[config.mk]
export PLATFORM = ihp-sg13g2
export DESIGN_NAME = dot_product_accumulator
export DESIGN_NICKNAME = d
export VERILOG_FILES = /design/src/rtl/dot_product_accumulator.sv
export SDC_FILE = /design/constraint.sdc
export NUM_CORES = 1
export LEC_CHECK = 0
export BUFFER_PORTS_ARGS = -buffer_cell sg13g2_buf_2
export CAP_MARGIN = 5
export CELL_PAD_IN_SITES_DETAIL_PLACEMENT = 2
export CELL_PAD_IN_SITES_GLOBAL_PLACEMENT = 2
export CORE_AREA = 20 20 179 103
export CTS_BUF_LIST = sg13g2_buf_4 sg13g2_buf_8
export DETAILED_ROUTE_END_ITERATION = 16
export DIE_AREA = 0 0 199 123
export PLACE_DENSITY_LB_ADDON = 0.3
export SLEW_MARGIN = 25
export SYNTH_ARGS = -nofsm -noshare
export SYNTH_HDL_FRONTEND = slang
export SYNTH_SLANG_ARGS = --single-unit
[constraint.sdc]
create_clock -name clk_in -period 2.3 [get_ports clk_in]
set_input_delay 0.69 -clock clk_in [delete_from_list [all_inputs] [get_ports clk_in]]
set_output_delay 0.69 -clock clk_in [all_outputs]
set_load 0.02 [all_outputs]
[src/rtl/dot_product_accumulator.sv]
// ---------------------------------------------------------------------------
// dot_product_accumulator
//
// Sums a programmable number of unsigned products, one per handshake, into a
// saturating accumulator. The finished sum is then offered on a separate
// valid/ready result channel. It sits directly after the array multiplier and
// turns it into a dot-product / MAC datapath.
//
// Parameters
//   MUL_WIDTH  operand width of the upstream multiplier (product = 2*MUL_WIDTH)
//   ACC_WIDTH  accumulator / result width, must be >= 2*MUL_WIDTH
//   CNT_WIDTH  width of the term-count field
//
// Ports
//   clk_in         single clock, rising edge
//   rst_in         synchronous active-high reset
//   len_in         terms per dot product, sampled on the first accepted term
//                  (0 behaves as 1)
//   p_valid_in     product on p_in is valid
//   p_in           unsigned product
//   p_ready_out    product accepted when p_valid_in is also high
//   acc_valid_out  acc_out / ovf_out hold a finished result
//   acc_out        accumulated sum (saturated)
//   ovf_out        sum saturated somewhere in this dot product
//   acc_ready_in   downstream takes the result
//   busy_out       dot product in progress or result pending
// ---------------------------------------------------------------------------
module dot_product_accumulator #(
    parameter int MUL_WIDTH = 4,
    parameter int ACC_WIDTH = 16,
    parameter int CNT_WIDTH = 8
) (
    input  logic                   clk_in,
    input  logic                   rst_in,
    input  logic [CNT_WIDTH-1:0]   len_in,
    input  logic                   p_valid_in,
    input  logic [2*MUL_WIDTH-1:0] p_in,
    output logic                   p_ready_out,
    output logic                   acc_valid_out,
    output logic [ACC_WIDTH-1:0]   acc_out,
    output logic                   ovf_out,
    input  logic                   acc_ready_in,
    output logic                   busy_out
);

    localparam int P_WIDTH = 2 * MUL_WIDTH;

    typedef enum logic [1:0] {
        IDLE  = 2'd0,
        ACCUM = 2'd1,
        HOLD  = 2'd2
    } state_t;

    state_t                 state_reg, state_next;
    logic [ACC_WIDTH-1:0]   acc_reg,   acc_next;
    logic [CNT_WIDTH-1:0]   cnt_reg,   cnt_next;
    logic [CNT_WIDTH-1:0]   len_reg,   len_next;
    logic                   ovf_reg,   ovf_next;

    logic                   p_ready_int;
    logic                   acc_valid_int;
    logic [CNT_WIDTH-1:0]   len_eff;
    logic [ACC_WIDTH-1:0]   p_ext;
    logic [ACC_WIDTH:0]     sum_wide;   // one extra bit to expose the carry-out

    // A requested length of zero is folded to a single term.
    assign len_eff  = (len_in == '0) ? CNT_WIDTH'(1) : len_in;
    assign p_ext    = ACC_WIDTH'(p_in);
    assign sum_wide = {1'b0, acc_reg} + (ACC_WIDTH + 1)'(p_in);

    // -----------------------------------------------------------------------
    // State and datapath registers
    // -----------------------------------------------------------------------
    always_ff @(posedge clk_in) begin
        if (rst_in) begin
            state_reg <= IDLE;
            acc_reg   <= '0;
            cnt_reg   <= '0;
            len_reg   <= '0;
            ovf_reg   <= 1'b0;
        end else begin
            state_reg <= state_next;
            acc_reg   <= acc_next;
            cnt_reg   <= cnt_next;
            len_reg   <= len_next;
            ovf_reg   <= ovf_next;
        end
    end

    // -----------------------------------------------------------------------
    // Next-state, datapath update and handshake outputs
    // -----------------------------------------------------------------------
    always_comb begin
        state_next    = state_reg;
        acc_next      = acc_reg;
        cnt_next      = cnt_reg;
        len_next      = len_reg;
        ovf_next      = ovf_reg;
        p_ready_int   = 1'b0;
        acc_valid_int = 1'b0;

        case (state_reg)
            IDLE: begin
                p_ready_int = 1'b1;
                if (p_valid_in) begin
                    // First term starts a fresh sum; it cannot overflow since
                    // the accumulator is at least as wide as a product.
                    len_next   = len_eff;
                    acc_next   = p_ext;
                    cnt_next   = CNT_WIDTH'(1);
                    ovf_next   = 1'b0;
                    state_next = (len_eff == CNT_WIDTH'(1)) ? HOLD : ACCUM;
                end
            end

            ACCUM: begin
                p_ready_int = 1'b1;
                if (p_valid_in) begin
                    cnt_next = cnt_reg + CNT_WIDTH'(1);
                    // Once saturated, the sum is pinned at all ones for the
                    // rest of this dot product.
                    if (ovf_reg || sum_wide[ACC_WIDTH]) begin
                        acc_next = '1;
                        ovf_next = 1'b1;
                    end else begin
                        acc_next = sum_wide[ACC_WIDTH-1:0];
                    end
                    if (cnt_reg == (len_reg - CNT_WIDTH'(1))) begin
                        state_next = HOLD;
                    end
                end
            end

            HOLD: begin
                acc_valid_int = 1'b1;
                if (acc_ready_in) begin
                    state_next = IDLE;
                end
            end

            default: begin
                state_next = IDLE;
            end
        endcase
    end

    // Outputs are forced quiet while reset is asserted so that a handshake
    // coinciding with reset is never seen as a transfer by either neighbour.
    assign p_ready_out   = p_ready_int & ~rst_in;
    assign acc_valid_out = acc_valid_int & ~rst_in;
    assign acc_out       = rst_in ? '0 : acc_reg;
    assign ovf_out       = ovf_reg & ~rst_in;
    assign busy_out      = (state_reg != IDLE) & ~rst_in;

endmodule

## Word level (Yosys, flattened, before mapping)

Index checks and enable logic that the tools add are counted.

- ROM bits: 0
- Output and inout port bits: 20
- Memories: 0
- Flip-flop bits (word level): 35
- Latch bits: 0
- RAM bits: 0
- Input port bits: 20
- Word-level logic and storage cells: 53

- Add/subtract/negate cells: 3
- Divide/modulo/power cells: 0
- Bitwise gates (word level): 5
- Multiply operators: 0
- Shifts and indexed selects: 0
- Magnitude comparators: 0
- Muxes and demuxes: 21
- Eq/ne operators: 9
- Reduce and logical (&&, ||, !) cells: 10

Operators by type and width:

| cell | number |
|---|---|
| $mux W16 | 4 |
| $pmux W16 S2 | 1 |
| $mux W8 | 3 |
| $add A16 B8 Y17 | 1 |
| $pmux W8 S2 | 1 |
| $mux W2 | 5 |
| $ne A2 B2 Y1 const B | 5 |
| $add A8 B1 Y8 const B | 1 |
| $eq A8 B1 Y1 const B | 1 |
| $eq A8 B8 Y1 | 1 |
| $logic_not A8 Y1 | 1 |
| $reduce_and A4 Y1 | 2 |
| $sub A8 B1 Y8 const B | 1 |
| $pmux W2 S3 | 1 |
| $mux W1 | 5 |
| $and A1 B1 Y1 | 4 |
| $reduce_bool A2 Y1 | 2 |
| $reduce_and A3 Y1 | 1 |
| $eq A2 B1 Y1 const B | 1 |
| $eq A2 B2 Y1 const B | 1 |
| $logic_not A2 Y1 | 1 |
| $pmux W1 S2 | 1 |
| $reduce_and A2 Y1 | 1 |
| $reduce_or A2 Y1 | 1 |
| other kinds (2) | 2 |

## Logic depth before layout (Yosys ltp)

Gate-level depths: netlist of the first run.

- Depth after elaboration: 6
- Mapped depth: 10
- Depth with buffers taken out: 7

## Worst setup path after synthesis of the first run

No wires, ideal clock.

- Kind: input to register
- From: input p_in[5]
- To: register acc_reg[1]
- Path buffers: 3
- Stages on the path: 10
- Slack: 0.371 ns
- Data required time: 2.165 ns
- Setup time: 0.135 ns
- Arrival: 1.793 ns
- Cell sequence: buf_8 -> or2_2 -> a21o_1 -> a221oi_1 -> and3_1 -> buf_4 -> o21ai_1 -> buf_8 -> nor2_1 -> a221oi_1

- Cells in the longest elaborated chain, start to end: 5

Ends and longest elaborated chain:

| what | line | text |
|---|---|---|
| start, declared | 37 | `input logic [2*MUL_WIDTH-1:0] p_in,` |
| $add A16 B8 Y17 | 69 | `assign sum_wide = {1'b0, acc_reg} + (ACC_WIDTH + 1)'(p_in);` |
| $logic_or A1 B1 Y1 | 122 | `if (ovf_reg \|\| sum_wide[ACC_WIDTH]) begin` |
| $mux W16 | 122 |  |
| $mux W16 | 118 | `if (p_valid_in) begin` |
| $pmux W16 S2 | 102 | `case (state_reg)` |
| end signal, assigned | 83 | `acc_reg <= acc_next;` |
| end, declared | 55 | `logic [ACC_WIDTH-1:0] acc_reg, acc_next;` |

Every way passes these cells. The select of a mux whose other input is x is not followed.
A chain may end at the register's enable or synchronous reset.

## Worst setup path after layout of the first run

- From: input p_in[1]
- To: register acc_reg[3]

- Cells in the longest elaborated chain, start to end: 5

Ends and longest elaborated chain:

| what | line |
|---|---|
| $add A16 B8 Y17 * | 69 |
| $logic_or A1 B1 Y1 | 122 |
| $mux W16 * | 122 |
| $mux W16 * | 118 |
| $pmux W16 S2 * | 102 |

Mark *: on every way between the ends. The rest lies on a longest branch, timed or not. The select of a mux whose other input is x is not followed.

==> summary.md, run 1 <==
| Metric | Value |
|---|---|
| Mapped Area | `4600 µm²` |
| Leak pwr | `448 nW` |
| Worst-path cell chain | `buf_2 > a22oi_1 > o21ai_1 > nand4_1 > and3_1 > o21ai_1 > buf_1 > o21ai_1 > a221oi_1` |
| Final Cycle Share | `0.932` |
| GRT Overall Usage | `0.0695` |
| Max-slew headroom | `0.849` |
| Inst Count DP | `426` |
| Max Slew Vio Count | `0` |
| # hold bufs at CTS | `0` |
| Max incr delay on CP | `240 ps` |
| Clock Skew | `2.49 ps` |
| Worst IR drop on VDD | `5380 µV` |
| # diodes | `0` |
| Leading area contributor after synthesis | `dfrbpq_1` |
| Achievable frequency | `466 MHz` |
| Die Wd | `199 µm` |
| Setup Viol. Count Final | `0` |
| Synth top area cells | `dfrbpq_1 (37%), o21ai_1 (7.3%), nand2_1 (6.6%)` |
| Nets | `457` |
| Hold Vio Cnt, Final | `0` |
| Max-cap viol count | `0` |
| IO Count | `40` |
| First-pass GRT wire length | `19600 µm` |
| Worst path arrival time | `2170 ps` |
| RSZ-0062 raised after global routing | `false` |
| Ratio of cells with drive above 1 in the final layout | `0.118` |
| Placer Congestion | `0.483` |
| Crit path from | `p_in[1]` |
| Starting DRT DRC Count | `123` |
| Largest register FFs | `16` |
| Die Y | `123 µm` |
| CTS tree | `built` |
| CTS root buf | `buf_8` |
| First-pass DRT Iterations | `4` |
| Resized cells post-CTS | `0` |
| Clock buffer depth | `2` |
| Vias in the first global route | `2954` |
| Routed vias/inst | `5.94` |
| Tmin final | `2140 ps` |
| Hold_sp | `len_reg[7]` |
| Initial antenna violation count | `0` |
| Final std cells w/o fill | `440` |
| Drt wl/cell | `28.2 µm` |
| Worst flop-to-flop path startpoint | `acc_reg[1]` |
| Sequential-to-total area share from yosys stat | `0.372` |
| H-tree depth | `3` |
| Cells after Synth | `344` |
| WP data required | `2330 ps` |
| Crit path launch type | `input pin` |
| Setup TNS | `0 ps` |
| Largest net degree at the start of global routing | `9` |
| Max-fanout violation count | `0` |
| Area grow syn2layout | `19.0%` |
| ANT nets after route | `0` |
| Fill count | `901` |
| Number of synthesized register bits | `35` |
| CTS sink count | `35` |
| Well-Tap Cells | `0` |
| Initial core utilization | `0.366` |
| Total wire length | `12400 µm` |
| Port Buf Inserts | `39` |
| Post-DP HPWL | `10100 µm` |
| Post-CTS Setup Bufs | `0` |
| Final core occ | `0.436` |
| PwrDens | `293 nW/µm²` |
| Clock Latency Late Sink | `180 ps` |
| Slowest cell on crit path | `buf_1` |
| Synth Flop Type | `dfrbpq_1` |
| Rows | `21` |
| Syn avg cell area | `13.4 µm²` |
| Critical setup path kind | `in2reg` |
| Full die area | `24500 µm²` |
| Crit path top cell by count | `o21ai_1` |
| Crit. End Element | `flip-flop` |
| Outcome | `finished clean` |
| Worst-path fanout max | `8` |
| CTS buffer count | `9` |
| CTS clock-pin slew for the worst setup and hold paths | `30 ps` |
| Slew of the pin with the lowest slew margin | `380 ps` |
| Core ar. | `12600 µm²` |
| Overflow after GRT | `0` |
| Via Count | `2613` |
| DRC viols | `0` |
| Share of the synthesized area in the top cell type | `0.372` |
| Post-synth cell types | `30` |
| Yosys warns | `1` |
| Hold crit path type | `reg2reg` |
==> where the power goes <==
part	switching (mW)	internal (mW)	total, mW
sequential	0.0227	0.858	0.881
clock	0.191	0.294	0.485
combinational	0.153	0.0864	0.239
total	0.367	1.24	1.60
==> metrics by stage <==
step	total power, mW	setup WS [ps]	cell area, µm²	hold WS [ps]
CTS	1.62	193	5480	326
global route	1.67	44.6	5480	349
detailed placement	1.12	10.0	5240	317
finish	1.60	156	5480	317
global placement	1.11	208	5240	304
floorplan	1.04	371	4850	274
==> layout by cell type (no fill, tap or decap), types with 11 or more instances in the layout <==
master    netlist  routed
inv_1          24      29
dfrbpq_1       35      35
buf_2           0      40
buf_1           8      19
o21ai_1        37      37
tiehi           1      35
a221oi_1       11      11
nand2_1        42      42
a21oi_1        20      20
nor3_1         12      12
nand3_1        11      11
and2_1         14      14
nor2_1         42      42
==> layer usage <==
layer	wire, µm	GRT usage
Metal2	6180	0.154
Metal3	6040	0.126
Metal4	194	0.00108
Metal5	0	0
==> cells in the mapped netlist, types with 3 or more instances <==
cell type / instances
nand2_1: 42
nor2_1: 42
o21ai_1: 37
dfrbpq_1: 35
inv_1: 24
a21oi_1: 20
and2_1: 14
nor3_1: 12
a221oi_1: 11
nand3_1: 11
nand4_1: 10
nor2b_1: 10
xnor2_1: 10
nor4_1: 9
xor2_1: 9
buf_1: 8
or2_1: 7
a21o_1: 6
and3_1: 4
nand2b_1: 4
or4_1: 4
buf_4: 3
==> cell families after synthesis <==
logic type / after synthesis / share of synthesized area
AO/OA/AOI/OAI: 76 / 0.168
XOR/XNOR: 19 / 0.0599
AND/OR/NAND/NOR: 174 / 0.329
flip-flops: 35 / 0.372
multiplexers: 2 / 0.00788
buffers and inverters: 37 / 0.0607
other: 1 / 0.00158
==> cell type report <==
cell class / instances / area, µm² / share of cell area
Multi-Input combinational cell: 271 / 2600 / 0.475
Inverter: 24 / 131 / 0.0238
Clock buffer: 9 / 212 / 0.0387
Clock inverter: 5 / 27.2 / 0.00497
Tie cell: 35 / 254 / 0.0464
Timing Repair Buffer: 61 / 539 / 0.0983
Sequential cell: 35 / 1710 / 0.313
==> worst paths after layout <==
check	endpoint	cells after the start	slack (ps)
setup / recovery	acc_reg[3]	9	160
hold reg to reg	len_reg[7]	2	320
setup reg to reg	acc_reg[3]	8	550
hold / removal	len_reg[7]	2	320
==> critical path, delay by kind of cell <==
kind	cells	cell delay [ps]
AOI/OAI and AO/OA	5	810
and+or+nand+nor	2	340
buffers and inverters	2	320
No activity file was read; power rests on OpenSTA's default activity.
==> inputs of run 2 (changes only) <==
- CELL_PAD_IN_SITES_DETAIL_PLACEMENT: 2 -> unset
- CELL_PAD_IN_SITES_GLOBAL_PLACEMENT: 2 -> unset
- CORE_AREA: 20 20 179 103 -> 20 20 157 92
- DIE_AREA: 0 0 199 123 -> 0 0 177 112
==> run 2 against run 1 <==
Net effect: sequential power decreased by 0.5%; first-iteration DRC count rose by 46%; non-clock buffer count down 7; critical path type unchanged; critical endpoint is now acc_reg[2].
==> summary.md, run 2 (same netlist as run 1, synthesis figures left out) <==
| Metric | Value |
|---|---|
| Die Y | `112 µm` |
| RSZ-0062 raised after global routing | `false` |
| Crit path from | `p_in[1]` |
| Fill count | `549` |
| Hold Vio Cnt, Final | `0` |
| Achievable frequency | `516 MHz` |
| Max Slew Vio Count | `0` |
| Via Count | `2538` |
| CTS clock-pin slew for the worst setup and hold paths | `40 ps` |
| CTS tree | `built` |
| Largest register FFs | `16` |
| DRC viols | `0` |
| WP data required | `2390 ps` |
| Overflow after GRT | `0` |
| Hold_sp | `acc_reg[15]` |
| Routed vias/inst | `5.86` |
| Slowest cell on crit path | `buf_1` |
| Die Wd | `177 µm` |
| Setup TNS | `0 ps` |
| Total wire length | `9360 µm` |
| PwrDens | `262 nW/µm²` |
| Max-cap viol count | `0` |
| Buf/Inv on CP | `2` |
| Drt wl/cell | `21.6 µm` |
| Clock Skew | `9.45 ps` |
| Crit. End Element | `flip-flop` |
| Final Cycle Share | `0.843` |
| Slew of the pin with the lowest slew margin | `380 ps` |
| Port Buf Inserts | `39` |
| Initial core utilization | `0.495` |
| First-pass DRT Iterations | `4` |
| Ratio of cells with drive above 1 in the final layout | `0.113` |
| Largest net degree at the start of global routing | `9` |
| CTS buffer count | `9` |
| Well-Tap Cells | `0` |
| Crit path top cell by count | `o21ai_1` |
| ANT nets after route | `0` |
| WHS | `306 ps` |
| Nets | `450` |
| Post-DP HPWL | `7510 µm` |
| Core ar. | `9310 µm²` |
| CTS sink count | `35` |
| Post-DP Area | `5160 µm²` |
| Outcome | `finished clean` |
| # hold bufs at CTS | `0` |
| Tmin final | `1940 ps` |
| Total power | `1.40 mW` |
| Setup Viol. Count Final | `0` |
| Vias in the first global route | `2519` |
| Post-CTS Setup Bufs | `0` |
| Clock buffer depth | `2` |
| Rows | `18` |
| Worst path arrival time | `2030 ps` |
| Worst-path cell chain | `buf_2 > a22oi_1 > o21ai_1 > nand4_1 > and3_1 > o21ai_1 > buf_1 > o21ai_1 > a221oi_1` |
| IO Count | `40` |
| Top delay family on crit path | `compound AO/OA/AOI/OAI gates` |
| Crit path launch type | `input pin` |
| Full die area | `19800 µm²` |
| Worst flop-to-flop path startpoint | `acc_reg[6]` |
| Area grow syn2layout | `15.6%` |
| Starting DRT DRC Count | `179` |
| Clock Latency Late Sink | `240 ps` |
| Initial antenna violation count | `0` |
| # diodes | `0` |
| Max-slew headroom | `0.848` |
| First-pass GRT wire length | `15400 µm` |
| Worst-path fanout max | `7` |
| H-tree depth | `3` |
| Most frequent cells in the layout | `nor2_1 (42), nand2_1 (42), buf_2 (39), o21ai_1 (37)` |
| Inst Count DP | `419` |
| Fin area | `5320 µm²` |
| Max-fanout violation count | `0` |
| Max incr delay on CP | `200 ps` |
| Placer Congestion | `0.489` |
| Worst IR drop on VDD | `7150 µV` |
| GRT Overall Usage | `0.0676` |
| Final std cells w/o fill | `433` |
| CTS root buf | `buf_4` |
| Resized cells post-CTS | `0` |
| Leak pwr | `265 nW` |
| Critical setup path kind | `in2reg` |
| Hold crit path type | `reg2reg` |
-- run 2: changes by cell type in the layout (fill, tap and decap cells not counted) --
cell and delta:
buf_8 -10, buf_1 -4, buf_2 -1, buf_4 +8
-- run 2: through the flow --
step           utilization  worst slack (ps)
2_1_floorplan            -               371
3_3_place_gp         0.555               218
5_1_grt              0.572               230
6_report             0.572               362
3_5_place_dp         0.555               161
4_1_cts              0.572               395
-- run 2: cell type report --
type	count	area (µm²)	area share
multi-input combinational	271	2600	0.489
sequential	35	1710	0.322
timing repair buffer	54	463	0.0869
tie	35	254	0.0477
clock buffer	9	131	0.0245
inverter	24	131	0.0245
clock inverter	5	27.2	0.00511
-- run 2: layer usage --
| layer | global-route usage | routed length [µm] | vias up |
|---|---|---|---|
| Metal5 | 0 | 0 | - |
| Metal1 | - | - | 1359 |
| Metal3 | 0.102 | 4090 | 59 |
| Metal4 | 0 | 214 | 0 |
| Metal2 | 0.178 | 5060 | 1120 |
-- run 2: power by group --
group          internal, mW  switching [mW]  total [mW]
registers             0.855          0.0216       0.877
logic                0.0812           0.132       0.213
clock network         0.150           0.155       0.305
-- run 2: worst reg2reg max path: stages, from the launching register on --
cell and delay (ps):
dfrbpq_1 240, xor2_1 210, and2_1 130, nand4_1 130
and3_1 190, o21ai_1 160, buf_1 200, o21ai_1 110
a221oi_1 150
-- run 2: final timing paths --
path	cells after the start	slack (ps)	end
max	9	360	acc_reg[2]
min	2	310	acc_reg[15]
max reg2reg	8	640	acc_reg[2]
min reg2reg	2	310	acc_reg[15]
